===== src/rtl/uart_cfg.sv =====
// Configurable full-duplex UART: 5-8 data bits, none/odd/even parity, 1/2 stop bits, RX FIFO.
// Latency: tx leaves idle the cycle after start is accepted; an RX frame is visible on rx_valid the cycle after its stop-bit sample.
// Backpressure: start is ignored while a frame is being sent; a completed RX frame that finds the FIFO full is dropped and rx_overrun pulses.
//
// Ports:
//   clk, rst                 system clock, asynchronous active-low reset
//   rx / tx                  serial pads (tx idles high)
//   tx_data_in, start        transmit request, data sampled on accept
//   tx_active, done_tx       transmit busy level and end-of-frame pulse
//   rx_data_out, rx_parity_err, rx_frame_err, rx_valid, rx_read
//                            show-ahead FIFO head and pop handshake
//   rx_overrun               one-cycle pulse when a frame was dropped
module uart_cfg #(
    parameter int CLK_FREQ   = 50000000,
    parameter int BAUD_RATE  = 19200,
    parameter int DATA_BITS  = 8,
    parameter int PARITY     = 0,
    parameter int STOP_BITS  = 1,
    parameter int FIFO_DEPTH = 4
) (
    input  logic                 clk,
    input  logic                 rst,
    input  logic                 rx,
    output logic                 tx,
    input  logic [DATA_BITS-1:0] tx_data_in,
    input  logic                 start,
    output logic                 tx_active,
    output logic                 done_tx,
    output logic [DATA_BITS-1:0] rx_data_out,
    output logic                 rx_parity_err,
    output logic                 rx_frame_err,
    output logic                 rx_valid,
    input  logic                 rx_read,
    output logic                 rx_overrun
);

    localparam int CPB      = CLK_FREQ / BAUD_RATE;
    localparam int HALF     = CPB / 2;
    localparam int STOP_CYC = STOP_BITS * CPB;
    localparam int CW       = $clog2(STOP_CYC + 1);
    localparam int BW       = $clog2(DATA_BITS);
    localparam int AW       = $clog2(FIFO_DEPTH);
    localparam int EW       = DATA_BITS + 2;

    localparam logic [CW-1:0] BIT_LAST  = CW'(CPB - 1);
    localparam logic [CW-1:0] HALF_LAST = CW'(HALF - 1);
    localparam logic [CW-1:0] STOP_LAST = CW'(STOP_CYC - 1);
    localparam logic [BW-1:0] IDX_LAST  = BW'(DATA_BITS - 1);
    localparam logic [AW:0]   FIFO_FULL = (AW + 1)'(FIFO_DEPTH);
    localparam bit            HAS_PAR   = (PARITY != 0);
    localparam bit            PAR_ODD   = (PARITY == 1);

    localparam logic [2:0] S_IDLE   = 3'd0;
    localparam logic [2:0] S_START  = 3'd1;
    localparam logic [2:0] S_DATA   = 3'd2;
    localparam logic [2:0] S_PARITY = 3'd3;
    localparam logic [2:0] S_STOP   = 3'd4;
    localparam logic [2:0] S_BREAK  = 3'd5;

    // ------------------------------------------------------------------
    // Transmitter
    // ------------------------------------------------------------------
    logic [2:0]           tx_state_q, tx_state_d;
    logic [CW-1:0]        tx_cnt_q, tx_cnt_d;
    logic [BW-1:0]        tx_idx_q, tx_idx_d;
    logic [DATA_BITS-1:0] tx_shr_q, tx_shr_d;
    logic                 tx_done_q, tx_done_d;
    logic                 tx_q, tx_d;

    always_comb begin
        tx_state_d = tx_state_q;
        tx_cnt_d   = tx_cnt_q;
        tx_idx_d   = tx_idx_q;
        tx_shr_d   = tx_shr_q;
        tx_done_d  = 1'b0;
        case (tx_state_q)
            S_IDLE: begin
                if (start) begin
                    tx_state_d = S_START;
                    tx_shr_d   = tx_data_in;
                    tx_cnt_d   = '0;
                end
            end
            S_START: begin
                if (tx_cnt_q == BIT_LAST) begin
                    tx_cnt_d   = '0;
                    tx_idx_d   = '0;
                    tx_state_d = S_DATA;
                end else begin
                    tx_cnt_d = tx_cnt_q + 1'b1;
                end
            end
            S_DATA: begin
                if (tx_cnt_q == BIT_LAST) begin
                    tx_cnt_d = '0;
                    if (tx_idx_q == IDX_LAST) begin
                        tx_state_d = HAS_PAR ? S_PARITY : S_STOP;
                    end else begin
                        tx_idx_d = tx_idx_q + 1'b1;
                    end
                end else begin
                    tx_cnt_d = tx_cnt_q + 1'b1;
                end
            end
            S_PARITY: begin
                if (tx_cnt_q == BIT_LAST) begin
                    tx_cnt_d   = '0;
                    tx_state_d = S_STOP;
                end else begin
                    tx_cnt_d = tx_cnt_q + 1'b1;
                end
            end
            S_STOP: begin
                // All stop bits are one continuous high period.
                if (tx_cnt_q == STOP_LAST) begin
                    tx_cnt_d   = '0;
                    tx_state_d = S_IDLE;
                    tx_done_d  = 1'b1;
                end else begin
                    tx_cnt_d = tx_cnt_q + 1'b1;
                end
            end
            default: begin
                tx_state_d = S_IDLE;
                tx_cnt_d   = '0;
            end
        endcase
    end

    // The pad level is registered from the next state so tx is glitch-free
    // and changes in the same cycle the state does.
    always_comb begin
        case (tx_state_d)
            S_START:  tx_d = 1'b0;
            S_DATA:   tx_d = tx_shr_d[tx_idx_d];
            S_PARITY: tx_d = PAR_ODD ? ~^tx_shr_d : ^tx_shr_d;
            default:  tx_d = 1'b1;
        endcase
    end

    always_ff @(posedge clk or negedge rst) begin
        if (!rst) begin
            tx_state_q <= S_IDLE;
            tx_cnt_q   <= '0;
            tx_idx_q   <= '0;
            tx_shr_q   <= '0;
            tx_done_q  <= 1'b0;
            tx_q       <= 1'b1;
        end else begin
            tx_state_q <= tx_state_d;
            tx_cnt_q   <= tx_cnt_d;
            tx_idx_q   <= tx_idx_d;
            tx_shr_q   <= tx_shr_d;
            tx_done_q  <= tx_done_d;
            tx_q       <= tx_d;
        end
    end

    assign tx        = tx_q;
    assign tx_active = (tx_state_q != S_IDLE);
    assign done_tx   = tx_done_q;

    // ------------------------------------------------------------------
    // Receiver
    // ------------------------------------------------------------------
    logic                 rx_meta_q, rx_s_q;
    logic [2:0]           rx_state_q, rx_state_d;
    logic [CW-1:0]        rx_cnt_q, rx_cnt_d;
    logic [BW-1:0]        rx_idx_q, rx_idx_d;
    logic [DATA_BITS-1:0] rx_shr_q, rx_shr_d;
    logic                 rx_perr_q, rx_perr_d;
    logic                 push_req;
    logic [EW-1:0]        push_dat;
    logic                 rx_exp_par;

    assign rx_exp_par = PAR_ODD ? ~^rx_shr_q : ^rx_shr_q;

    always_comb begin
        rx_state_d = rx_state_q;
        rx_cnt_d   = rx_cnt_q;
        rx_idx_d   = rx_idx_q;
        rx_shr_d   = rx_shr_q;
        rx_perr_d  = rx_perr_q;
        push_req   = 1'b0;
        push_dat   = {~rx_s_q, rx_perr_q, rx_shr_q};
        case (rx_state_q)
            S_IDLE: begin
                if (!rx_s_q) begin
                    rx_state_d = S_START;
                    rx_cnt_d   = '0;
                end
            end
            S_START: begin
                // Half-bit recheck: a start edge that has gone high again
                // by mid-bit is treated as noise.
                if (rx_cnt_q == HALF_LAST) begin
                    rx_cnt_d = '0;
                    if (rx_s_q) begin
                        rx_state_d = S_IDLE;
                    end else begin
                        rx_state_d = S_DATA;
                        rx_idx_d   = '0;
                        rx_perr_d  = 1'b0;
                    end
                end else begin
                    rx_cnt_d = rx_cnt_q + 1'b1;
                end
            end
            S_DATA: begin
                if (rx_cnt_q == BIT_LAST) begin
                    rx_cnt_d = '0;
                    rx_shr_d = {rx_s_q, rx_shr_q[DATA_BITS-1:1]};
                    if (rx_idx_q == IDX_LAST) begin
                        rx_state_d = HAS_PAR ? S_PARITY : S_STOP;
                    end else begin
                        rx_idx_d = rx_idx_q + 1'b1;
                    end
                end else begin
                    rx_cnt_d = rx_cnt_q + 1'b1;
                end
            end
            S_PARITY: begin
                if (rx_cnt_q == BIT_LAST) begin
                    rx_cnt_d   = '0;
                    rx_perr_d  = (rx_s_q != rx_exp_par);
                    rx_state_d = S_STOP;
                end else begin
                    rx_cnt_d = rx_cnt_q + 1'b1;
                end
            end
            S_STOP: begin
                // Only the first stop bit is sampled; a low stop bit means
                // the line may be in a break, so wait for it to recover.
                if (rx_cnt_q == BIT_LAST) begin
                    rx_cnt_d   = '0;
                    push_req   = 1'b1;
                    rx_state_d = rx_s_q ? S_IDLE : S_BREAK;
                end else begin
                    rx_cnt_d = rx_cnt_q + 1'b1;
                end
            end
            S_BREAK: begin
                if (rx_s_q) begin
                    rx_state_d = S_IDLE;
                end
            end
            default: begin
                rx_state_d = S_IDLE;
                rx_cnt_d   = '0;
            end
        endcase
    end

    always_ff @(posedge clk or negedge rst) begin
        if (!rst) begin
            rx_meta_q  <= 1'b1;
            rx_s_q     <= 1'b1;
            rx_state_q <= S_IDLE;
            rx_cnt_q   <= '0;
            rx_idx_q   <= '0;
            rx_shr_q   <= '0;
            rx_perr_q  <= 1'b0;
        end else begin
            rx_meta_q  <= rx;
            rx_s_q     <= rx_meta_q;
            rx_state_q <= rx_state_d;
            rx_cnt_q   <= rx_cnt_d;
            rx_idx_q   <= rx_idx_d;
            rx_shr_q   <= rx_shr_d;
            rx_perr_q  <= rx_perr_d;
        end
    end

    // ------------------------------------------------------------------
    // RX FIFO: show-ahead, entry = {frame_err, parity_err, data}
    // ------------------------------------------------------------------
    logic [EW-1:0] mem_q [FIFO_DEPTH];
    logic [AW-1:0] wr_ptr_q, rd_ptr_q;
    logic [AW:0]   count_q;
    logic          ovr_q;
    logic          fifo_full, fifo_empty, do_push, do_pop, ovr_d;
    logic [EW-1:0] head;

    assign fifo_full  = (count_q == FIFO_FULL);
    assign fifo_empty = (count_q == '0);
    assign do_pop     = rx_read && !fifo_empty;
    // A pop in the same cycle frees the slot, so a full FIFO still accepts.
    assign do_push    = push_req && (!fifo_full || do_pop);
    assign ovr_d      = push_req && fifo_full && !do_pop;

    always_ff @(posedge clk) begin
        if (do_push) begin
            mem_q[wr_ptr_q] <= push_dat;
        end
    end

    always_ff @(posedge clk or negedge rst) begin
        if (!rst) begin
            wr_ptr_q <= '0;
            rd_ptr_q <= '0;
            count_q  <= '0;
            ovr_q    <= 1'b0;
        end else begin
            ovr_q <= ovr_d;
            // Pointers wrap naturally: depth is a power of two.
            if (do_push) begin
                wr_ptr_q <= wr_ptr_q + 1'b1;
            end
            if (do_pop) begin
                rd_ptr_q <= rd_ptr_q + 1'b1;
            end
            case ({do_push, do_pop})
                2'b10:   count_q <= count_q + 1'b1;
                2'b01:   count_q <= count_q - 1'b1;
                default: count_q <= count_q;
            endcase
        end
    end

    assign head          = mem_q[rd_ptr_q];
    assign rx_valid      = !fifo_empty;
    assign rx_data_out   = fifo_empty ? '0 : head[DATA_BITS-1:0];
    assign rx_parity_err = !fifo_empty && head[DATA_BITS];
    assign rx_frame_err  = !fifo_empty && head[DATA_BITS+1];
    assign rx_overrun    = ovr_q;

endmodule


===== config.mk =====
export PLATFORM = asap7
export DESIGN_NAME = uart_cfg
export DESIGN_NICKNAME = d
export VERILOG_FILES = /design/src/rtl/uart_cfg.sv
export SDC_FILE = /design/constraint.sdc
export NUM_CORES = 1
export LEC_CHECK = 0
export BUFFER_PORTS_ARGS = -buffer_cell BUFx2_ASAP7_75t_R
export CORE_UTILIZATION = 55
export CORNER = BC
export DETAILED_ROUTE_END_ITERATION = 8
export GPL_TIMING_DRIVEN = 0
export PLACE_DENSITY = 0.84
export SYNTH_ARGS = -nofsm -noshare
export SYNTH_HDL_FRONTEND = slang
export SYNTH_SLANG_ARGS = --single-unit

===== constraint.sdc =====
# times in ps, capacitances in fF
create_clock -name clk -period 320 [get_ports clk]
set_input_delay 96 -clock clk [delete_from_list [all_inputs] [get_ports clk]]
set_output_delay 96 -clock clk [all_outputs]
set_load 5 [all_outputs]

# After elaboration in Yosys (flattened, before gate mapping)
# Memory sizes are Yosys's and may differ from the RTL's.
# Index checks and enable logic that the tools add are counted.
[totals]
ff_bits = 65
ram_bits = 40
input_bits = 13
elab_cells = 136
mem_count = 1
[op_classes]
addsub = 8
magnitude_cmp = 1
eq_ne = 31
muxes = 50
bitwise = 2
n_reduce_logical = 26
[memory_table]
columns = ["memory", "depth", "word_bits", "rd", "rd_ports_with_merged_regs", "write_ports", "line", "source"]
rows = [
  ["mem_q", 4, 10, 1, 0, 1, "277", "logic [EW-1:0] mem_q [FIFO_DEPTH];"],
]
[op_table]
columns = ["cell", "n"]
rows = [
  ["$mux W3", 21],
  ["$mux W12", 5],
  ["$pmux W12 S4", 1],
  ["$add A12 B1 Y12 const B", 2],
  ["$eq A12 B12 Y1 const B", 2],
  ["$mux W8", 3],
  ["$pmux W12 S2", 1],
  ["$ne A2 B2 Y1 const B", 10],
  ["$eq A3 B2 Y1 const B", 6],
  ["$eq A3 B3 Y1 const B", 6],
  ["$pmux W3 S2", 3],
  ["$pmux W3 S6", 1],
  ["$reduce_xor A8 Y1", 2],
  ["$pmux W3 S5", 1],
  ["$eq A12 B11 Y1 const B", 1],
  ["$mux W1", 10],
  ["$add A3 B1 Y3 const B", 3],
  ["$eq A3 B1 Y1 const B", 3],
  ["$logic_not A3 Y1", 3],
  ["$reduce_and A7 Y1", 1],
  ["$logic_and A1 B1 Y1", 6],
  ["$reduce_bool A2 Y1", 3],
  ["$reduce_and A5 Y1", 1],
  ["$add A2 B1 Y2 const B", 2],
  ["17 further kinds", 21],
]

# Depth between registers and ports, before layout
# Gate-level depths: netlist of run 1.
[logic_depth]
depth_word = 7
mapped_depth = 9
depth_no_buf = 8

# Least setup slack after synthesis of run 1
# OpenSTA, ideal clock, no wires.
[synth_path]
path_kind = "input to register"
start = "input port start"
end = "register tx_cnt_q[11]"
setup_ps = 14.7
arrival_ps = 270.7
required_ps = 305.3
path_slack_ps = 34.7
stages = 8
cell_sequence = "INVx1 > AND2x4 > OR5x1 > OR5x1 > BUFx3 > OR4x1 > XNOR2x1 > AND2x2"
[synth_between]
elab_chain_cells = 1
[synth_rtl]
columns = ["item", "line", "source"]
rows = [
  ["from (decl)", "26", "input logic start,"],
  ["$ne A2 B2 Y1 (no source line)", "-", ""],
  ["to (signal assigned)", "151", "tx_cnt_q <= tx_cnt_d;"],
  ["to (decl)", "64", "logic [CW-1:0] tx_cnt_q, tx_cnt_d;"],
]
# No other way between the ends.
# A chain may end at the register's enable or synchronous reset.

# Worst setup path after layout of run 1
[layout_path]
start = "register rd_ptr_q[1]"
end = "output port rx_data_out[0]"
[layout_between]
elab_chain_cells = 2
[layout_rtl]
columns = ["item", "line", "source"]
rows = [
  ["from (decl)", "278", "logic [AW-1:0] wr_ptr_q, rd_ptr_q;"],
  ["from (signal assigned)", "310", "rd_ptr_q <= rd_ptr_q + 1'b1;"],
  ["$mem_v2 Z4 W10", "-", ""],
  ["$mux W8", "322", "assign rx_data_out = fifo_empty ? '0 : head[DATA_BITS-1:0];"],
  ["to (decl)", "29", "output logic [DATA_BITS-1:0] rx_data_out,"],
]
# No other way between the ends.

==> results of run 1 <==
## metal layers
metal | wire length (um) | GRT usage | vias up
M3 | 744 | 0.1806 | 303
M4 | 138 | 0.01960 | 25
M2 | 546 | 0.2029 | 3171
M1 | - | - | 2171
M6 | 0 | 0 | 0
M5 | 23 | 0.01983 | 0
M7 | 0 | 0 | -
## path summary, 6_finish.rpt
check,depth (start not counted),slack [ps],endpoint,from
min in group asynchronous,1,79,tx_shr_q[7],rst
max in group asynchronous,1,142,rx_meta_q,rst
setup reg to reg,9,46,tx_cnt_q[11],tx_state_q[2]
hold reg to reg,1,32,rx_s_q,rx_meta_q
setup / recovery,5,9,rx_data_out[0],rd_ptr_q[1]
hold / removal,1,32,rx_s_q,rx_meta_q
## cells in the final DEF, fill, tap and decap left out, types with 24 or more instances in the layout
cell type | netlist | routed
AND2x2 | 59 | 59
AND3x1 | 34 | 34
AO21x1 | 24 | 24
AOI21x1 | 48 | 48
BUFx2 | 32 | 58
DFFASRHQNx1 | 65 | 65
DFFHQNx1 | 40 | 40
INVx1 | 65 | 65
NAND2x1 | 56 | 56
OA21x2 | 27 | 27
TIEHIx1 | 1 | 65
XNOR2x2 | 26 | 26
## report_power, final
| part | switching [uW] | total [uW] | leakage [uW] | internal [uW] |
|---|---|---|---|---|
| Sequential | 14.3 | 424 | 0.0121 | 410 |
| Combinational | 205 | 387 | 0.0429 | 182 |
| Clock | 168 | 332 | 0.00185 | 163 |
| Total | 388 | 1140 | 0.0568 | 755 |
## registers in the layout (all words and copies together), names as in the netlist
register / cells
mem_q: 40
rx_cnt_q: 12
tx_cnt_q: 12
rx_shr_q: 8
tx_shr_q: 8
count_q: 3
rx_idx_q: 3
rx_state_q: 3
tx_idx_q: 3
tx_state_q: 3
rd_ptr_q: 2
wr_ptr_q: 2
done_tx: 1
rx_meta_q: 1
rx_overrun: 1
rx_perr_q: 1
rx_s_q: 1
tx: 1
## repair_timing
item | 4_1_cts | 5_1_grt
setup endpoints to repair | 0 | 1
hold endpoints to repair | 0 | 0
resized for setup | 0 | 1
setup buffers | 0 | 2
## worst max-delay path: cells and delay by family, from the launching register on
family	cells	cell delay (ps)
buf+inv	2	56
compound gates	2	45
simple gates	1	8
flops	1	55
## cells by family after synthesis
| kind of cell | share of synthesized area |
|---|---|
| and+or+nand+nor | 0.2448 |
| xor gates and xnor gates | 0.07281 |
| AOI/OAI and AO/OA | 0.1830 |
| DFF | 0.4327 |
| other | 0.0005213 |
| buffers and inverters | 0.06620 |
## cell type report
| cell class | count | area [um^2] | area share |
|---|---|---|---|
| inverter | 65 | 2.843 | 0.03035 |
| buffer | 36 | 2.726 | 0.02911 |
| timing repair buffer | 29 | 2.143 | 0.02288 |
| sequential | 105 | 36.30 | 0.3876 |
| tap | 90 | 2.624 | 0.02802 |
| clock inverter | 4 | 0.2624 | 0.002802 |
| clock buffer | 12 | 1.910 | 0.02039 |
| tie | 65 | 2.843 | 0.03035 |
| multi-input combinational | 403 | 42.01 | 0.4485 |
## stage by stage
| step | total power [uW] | std cells | area (um^2) | utilization |
|---|---|---|---|---|
| 3_3_place_gp | 814.9 | 791 | 91.30 | 0.6103 |
| 3_5_place_dp | 818.1 | 791 | 91.30 | 0.6103 |
| 5_1_grt | 1174 | 809 | 93.66 | 0.6261 |
| 4_1_cts | 1137 | 807 | 93.47 | 0.6249 |
| 6_report | 1143 | 809 | 93.66 | 0.6261 |
| 2_1_floorplan | 729.3 | 674 | 86.71 | - |
==> flow_metrics.tcl, run 1 <==
set metrics [dict create \
    root_buffer "BUFx4" \
    max_freq_ghz 3.212 \
    drive_above_1_share 0.3310 \
    routedWlPerCell_um 1.795 \
    async_reset_ff_frac 0.6190 \
    ys_types 33 \
    fin_crit_ps 311.4 \
    synthCells 610 \
    synth.top_cell.area_share 0.2937 \
    worst-path-max-fanout 10 \
    diodes 0 \
    viasPerCell 7.009 \
    grt_setup_unrepaired "false" \
    cts_made_buffers 9 \
    row_count 45 \
    synth_ff_type "DFFASRHQNx1" \
    crit_chain "BUFx2 -> NAND2x1 -> OA211x2 -> OA21x2 -> BUFx2" \
    yosys_warnings 1 \
    grt_max_degree 66 \
    fill_cells 742 \
    ys_top_cells_by_area "DFFASRHQNx1 29%, DFFHQNx1 14%, AOI21x1 6.7%" \
    status "finished clean" \
    gp_congestion 0.5371 \
    holdBufCountCts 0 \
    pin_count 28 \
    finalClockSkew_ps 4.388 \
    pre_cts_slack_ps 10.62 \
    tritoncts "done" \
    clk_latency_ps 50 \
    clock_sinks 105 \
    place.port_buffers 27 \
    area_growth_pct 11.62 \
    num_vias 5670 \
    nNetsFinal 727 \
    coreArea_um2 149.6 \
    die_area_um2 206.0 \
    hold_violations 0 \
    finalCritPeriodShare 0.9731 \
    drtAntennaViolNets 0 \
    drt_iter0_markers 118 \
    cp.required_ps 224 \
    die_h_um 14.35 \
    dr.pass1.iters 4 \
    powerDensity_nw_per_um2 12200 \
    yosysTopAreaCell "DFFASRHQNx1" \
    holdWs_ps 32.37 \
    cp_common_cell "BUFx2" \
    leakage_uw 0.05681 \
    ys_seq_area_frac 0.4327 \
    path_class "register to primary output" \
    synth_area_um2 83.91 \
    fin_ws_ps 8.621 \
    cts.path.max_buffers 2 \
    min_path_type "register to register" \
    cts_max_level 3 \
    grtUsageTotal 0.08704 \
    setup-tns-final_ps 0 \
    drcViolationCount 0 \
    grt_overflow_total 0 \
    syn_avg_cell_area_um2 0.1376 \
    start_util 0.5609 \
    drv_cap 0 \
    dp_hpwl_um 1031 \
    startpoint_type "register" \
    grt_pass1_vias 5208 \
    worst_slew_pin_slew_ps 236.9 \
    finalSetupViolations 0 \
    synth_common_cells "65 x DFFASRHQNx1, 65 x INVx1, 59 x AND2x2, 56 x NAND2x1, 48 x AOI21x1" \
    path_clk_slew_ps 23 \
    crit_path_end_kind "primary output" \
    maxSlewHeadroom 0.2598 \
    drv_slew 0 \
    ys_seq_elements 105 \
    slowest_stage "DFFASRHQNx1" \
    cp.arrival_ps 215 \
    ir_drop_uv 5274 \
    die_w_um 14.35 \
    wl_um 1452 \
    grt_pass1_wl_um 2391 \
    max_stage_delay_ps 55 \
]
No activity file was read; power rests on OpenSTA's default activity.
==> run 2, diff against run 1 <==
CORE_UTILIZATION = 37   (was 55)
PLACE_DENSITY = 0.64   (was 0.84)
==> run 2 against run 1 <==
Register-to-register slack about the same. Combinational power down 2%. Design area up 0.78%. Sequential power about the same. Worst setup slack better by 3.6 ps. Via count down 3.1%. Non-clock buffer count unchanged. Critical path depth unchanged. Largest cell class unchanged. Largest power group unchanged. Highest routed layer unchanged.
==> flow_metrics.tcl, run 2 (same netlist as run 1, synthesis figures left out) <==
set metrics [dict create \
    drv_slew 0 \
    grt_overflow_total 0 \
    largest_reg_flops 40 \
    diodes 0 \
    cts.path.max_buffers 2 \
    reg2reg_to "tx_cnt_q[11]" \
    drive_above_1_share 0.3310 \
    startpoint_type "register" \
    r2r_cells 9 \
    finalSetupViolations 0 \
    die_w_um 17.06 \
    gp_congestion 0.5394 \
    finalCritPeriodShare 0.9618 \
    maxSlewHeadroom 0.2409 \
    max_freq_ghz 3.249 \
    fin_crit_ps 307.8 \
    worst_slew_pin_slew_ps 242.9 \
    grt_pass1_vias 5179 \
    pin_count 28 \
    clock_sinks 105 \
    setup-tns-final_ps 0 \
    finish.utilization 0.4234 \
    p_int_uw 716.9 \
    crit_path_end_kind "primary output" \
    grt_pass1_wl_um 2445 \
    min_path_type "register to register" \
    dp_hpwl_um 1096 \
    clkPwrFrac 0.273 \
    routedWlPerCell_um 1.785 \
    crit_path_end "rx_data_out[0]" \
    final_cell_mix "65 x INVx1, 65 x DFFASRHQNx1, 65 x TIEHIx1, 59 x BUFx2, 59 x AND2x2" \
    r2r_slack_ps 46 \
    area_growth_pct 12.49 \
    tritoncts "done" \
    path_class "register to primary output" \
    drv_cap 0 \
    multi_input_area_um2 42.01 \
    wl_um 1480 \
    drt_iter0_markers 91 \
    drcViolationCount 0 \
    viasPerCell 6.626 \
    place.port_buffers 27 \
    status "finished clean" \
    cp.arrival_ps 212 \
    cts_max_level 3 \
    p_switching_uw 389.5 \
    reg.largest.list "mem_q (40), rx_cnt_q (12), tx_cnt_q (12)" \
    dr.pass1.iters 4 \
    leakage_uw 0.05652 \
    hold_violations 0 \
    seq_area_um2 36.30 \
    nNetsFinal 727 \
    drtAntennaViolNets 0 \
    ir_drop_uv 6157 \
    p_sw_frac 0.3520 \
    worstSetupStartpoint "rd_ptr_q[1]" \
    top_register "mem_q" \
    num_vias 5493 \
    die_h_um 17.06 \
    row_count 55 \
    clk_latency_ps 52 \
    path_clk_slew_ps 24 \
    cp.required_ps 224 \
    final_cell_area_um2 94.39 \
    coreArea_um2 222.9 \
    powerDensity_nw_per_um2 11720 \
    root_buffer "BUFx4" \
    grt_max_degree 66 \
    grtUsageTotal 0.06454 \
    combPwrFrac 0.344 \
    holdWs_ps 33.09 \
    cts_made_buffers 9 \
    placed_area_um2 91.88 \
    fill_cells 1075 \
    grt_setup_unrepaired "false" \
    worstReg2RegStart "tx_state_q[2]" \
    start_util 0.3764 \
    die_area_um2 291.0 \
    pwr-share-seq 0.383 \
    worst-path-max-fanout 10 \
    finalClockSkew_ps 5.124 \
]
-- run 2: cell types whose count changed in the layout (fill, tap and decap cells not counted) --
cell	previous run	this run
BUFx4f	2	1
INVx5	0	1
CKINVDCx5p33	0	2
INVx2	2	0
BUFx24	2	1
BUFx2	58	59
-- run 2: how the worst min path moves through the flow --
| stage | slack [ps] | end | cells after the start | from |
|---|---|---|---|---|
| 2_1_floorplan | 31 | rx_s_q | 1 | rx_meta_q |
| 3_5_place_dp | 32 | rx_s_q | 1 | rx_meta_q |
| 6_report | 33 | rx_s_q | 1 | rx_meta_q |
| 4_1_cts | 32 | rx_s_q | 1 | rx_meta_q |
| 3_3_place_gp | 32 | rx_s_q | 1 | rx_meta_q |
| 5_1_grt | 34 | rx_s_q | 1 | rx_meta_q |
-- run 2: repair_timing --
action                     CTS  global route
hold buffers                 0             0
gates resized for setup      0             1
setup endpoints to repair    0             3
setup buffers                0             2
-- run 2: final cells by class --
class,instances,share of cell area
Buffer,36,0.02888
Inverter,65,0.03012
Clock inverter,5,0.009422
Timing Repair Buffer,29,0.02271
Tap cell,110,0.03398
Sequential cell,105,0.3846
Multi-Input combinational cell,403,0.4450
Clock buffer,11,0.01514
Tie cell,65,0.03012
-- run 2: per-stage QoR --
step                std cells  total power [uW]  setup WS (ps)
finish                    829              1106          12.23
global route              829              1142          2.886
CTS                       827              1108          7.745
detailed placement        811             812.0          10.08
global placement          811             809.8          11.16
floorplan                 674             729.3          34.66
-- run 2: power by group through the flow --
stage | clock network [uW] | logic, uW | registers, uW
finish | 302 | 381 | 423
global route | 322 | 396 | 424
floorplan | 0 | 292 | 437
CTS | 310 | 373 | 425
global placement | 0 | 371 | 439
detailed placement | 0 | 372 | 440
-- run 2: critical path: stages (launching register included) --
cell and delay, ps:
DFFASRHQNx1 55, BUFx2 33, NAND2x1 9, OA211x2 27
OA21x2 17, BUFx2 19
-- run 2: routing by layer --
| layer | GRT usage | vias up | wire, um |
|---|---|---|---|
| M1 | - | 2172 | - |
| M2 | 0.1486 | 3092 | 606 |
| M3 | 0.1328 | 212 | 750 |
| M4 | 0.01835 | 17 | 102 |
| M5 | 0.01433 | 0 | 21 |
| M6 | 0 | 0 | 0 |
| M7 | 0 | - | 0 |
==> run 3, diff against run 2 <==
CORE_UTILIZATION = 40   (was 37)
CTS_CLUSTER_DIAMETER = 30   (was not set)
PLACE_DENSITY = 0.67   (was 0.64)
==> run 3 against run 2 <==
Register-to-register slack about the same. Die area down 6.6%. Total power down 4.9%. Sequential share of layout area up 0.45 points. Worst hold slack worse by 0.86 ps. Combinational power down 3%. Worst setup slack worse by 0.97 ps. Sequential power about the same. Design area down 1.2%. Non-clock buffer count down 2. Cell count down 0.72%. Fmax down 0.31%. Largest cell class unchanged. Largest power group unchanged. Highest routed layer unchanged.
==> flow_metrics.tcl, run 3 (same netlist as run 1, synthesis figures left out) <==
set metrics [dict create \
    status "finished clean" \
    coreArea_um2 206.3 \
    grt_pass1_wl_um 2393 \
    pwr-share-seq 0.403 \
    finish.utilization 0.4522 \
    routedWlPerCell_um 1.741 \
    dr.pass1.iters 3 \
    final_cell_mix "65 x INVx1, 65 x DFFASRHQNx1, 65 x TIEHIx1, 60 x BUFx2, 59 x AND2x2" \
    dp_hpwl_um 1065 \
    drt_iter0_markers 75 \
    drv_cap 0 \
    grt_overflow_total 0 \
    maxSlewHeadroom 0.3010 \
    finalCritPeriodShare 0.9648 \
    drt-m2-wl_um 600 \
    start_util 0.4067 \
    gp_congestion 0.5544 \
    p_sw_frac 0.3554 \
    row_count 53 \
    grt_pass1_vias 5255 \
    nNetsFinal 725 \
    startpoint_type "register" \
    p_total_uw 1052 \
    r2r_cells 9 \
    route.m4.wl_um 99 \
    die_h_um 16.48 \
    max_freq_ghz 3.239 \
    cp_common_cell "BUFx2" \
    viasPerCell 6.673 \
    holdBufCountCts 0 \
    worst_slew_pin_slew_ps 223.7 \
    ir_drop_uv 4769 \
    leakage_uw 0.05594 \
    worst-path-max-fanout 10 \
    hold_depth 1 \
    setup-tns-final_ps 0 \
    p_int_uw 678.2 \
    cts.path.max_buffers 2 \
    hold_violations 0 \
    clkPwrFrac 0.245 \
    place.port_buffers 27 \
    diodes 0 \
    grtUsageTotal 0.06742 \
    clk_latency_ps 50 \
    finalClockSkew_ps 3.980 \
    max_stage_delay_ps 58 \
    cp.required_ps 224 \
    grt_setup_unrepaired "false" \
    largest_reg_flops 40 \
    drv_slew 0 \
    fill_cells 1008 \
    wl_um 1433 \
    crit_chain "NAND2x1 -> OR2x2 -> BUFx2 -> OA21x2 -> BUFx2" \
    path_class "register to primary output" \
    drive_above_1_share 0.3291 \
    fin_crit_ps 308.7 \
    cp.arrival_ps 213 \
    clock_sinks 105 \
    cts_max_level 3 \
    tritoncts "done" \
    combPwrFrac 0.352 \
    die_w_um 16.48 \
    wl_m3_um 716 \
    die_area_um2 271.7 \
    drtAntennaViolNets 0 \
    cts_setup_buffers 0 \
    area_growth_pct 11.19 \
    top_register "mem_q" \
    path_clk_slew_ps 23 \
    slowest_stage "DFFASRHQNx1" \
    cts_made_buffers 9 \
    p_switching_uw 374.0 \
    root_buffer "BUFx4" \
    powerDensity_nw_per_um2 11280 \
    reg.largest.list "mem_q (40), rx_cnt_q (12), tx_cnt_q (12)" \
    pin_count 28 \
    min_path_type "register to register" \
    drcViolationCount 0 \
    crit_path_end_kind "primary output" \
    post_cts_resized 0 \
    num_vias 5492 \
    finalSetupViolations 0 \
    grt_max_degree 66 \
]
[run 3: changes by cell type in the layout (fill, tap and decap cells not counted), sizes merged]
cell / delta
BUF: -2
INV: +2
CKINVDC: -2
[run 3: final timing paths]
path / from / end / slack, ps
min in group asynchronous: rst / tx_shr_q[4] / 87
setup reg to reg: tx_state_q[2] / tx_cnt_q[11] / 48
hold / removal: rx_meta_q / rx_s_q / 32
hold reg to reg: rx_meta_q / rx_s_q / 32
max in group asynchronous: rst / rx_s_q / 150
setup / recovery: count_q[0] / rx_data_out[4] / 11
[run 3: final cells by class]
cell class | instances | area [um^2] | share of cell area
tap | 106 | 3.091 | 0.03313
buffer | 36 | 2.712 | 0.02907
timing repair buffer | 27 | 1.968 | 0.02110
sequential | 105 | 36.30 | 0.3891
tie | 65 | 2.843 | 0.03047
multi-input combinational | 403 | 42.01 | 0.4502
clock buffer | 11 | 1.166 | 0.01250
clock inverter | 5 | 0.3645 | 0.003907
inverter | 65 | 2.843 | 0.03047
[run 3: layer usage]
| layer | vias up | GRT usage | part of all wire |
|---|---|---|---|
| M7 | - | 0 | 0 |
| M3 | 216 | 0.1369 | 0.50 |
| M2 | 3085 | 0.1574 | 0.42 |
| M5 | 0 | 0.01129 | 0.012 |
| M1 | 2167 | - | - |
| M6 | 0 | 0 | 0 |
| M4 | 24 | 0.02310 | 0.069 |
[run 3: power by group through the flow]
stage | Sequential (uW) | Clock, uW | Combinational [uW]
6_report | 424 | 258 | 370
5_1_grt | 425 | 275 | 386
4_1_cts | 424 | 264 | 373
3_5_place_dp | 439 | 0 | 373
3_3_place_gp | 439 | 0 | 371
2_1_floorplan | 437 | 0 | 292
[run 3: through the flow]
step | cells | worst slack (ps) | hold WS [ps] | area, um^2
2_1_floorplan | 674 | 34.66 | 30.83 | 86.71
3_3_place_gp | 807 | 8.455 | 31.87 | 91.77
3_5_place_dp | 807 | 8.520 | 31.68 | 91.77
4_1_cts | 823 | 9.243 | 32.00 | 93.30
5_1_grt | 823 | 1.277 | 33.70 | 93.30
6_report | 823 | 11.26 | 32.23 | 93.30
[run 3: critical path, delay by kind of cell, from the launching register on]
| kind | cells | cell delay (ps) |
|---|---|---|
| AO/OA/AOI/OAI | 1 | 19 |
| buffers and inverters | 2 | 43 |
| flip-flops | 1 | 58 |
| AND/OR/NAND/NOR | 2 | 40 |
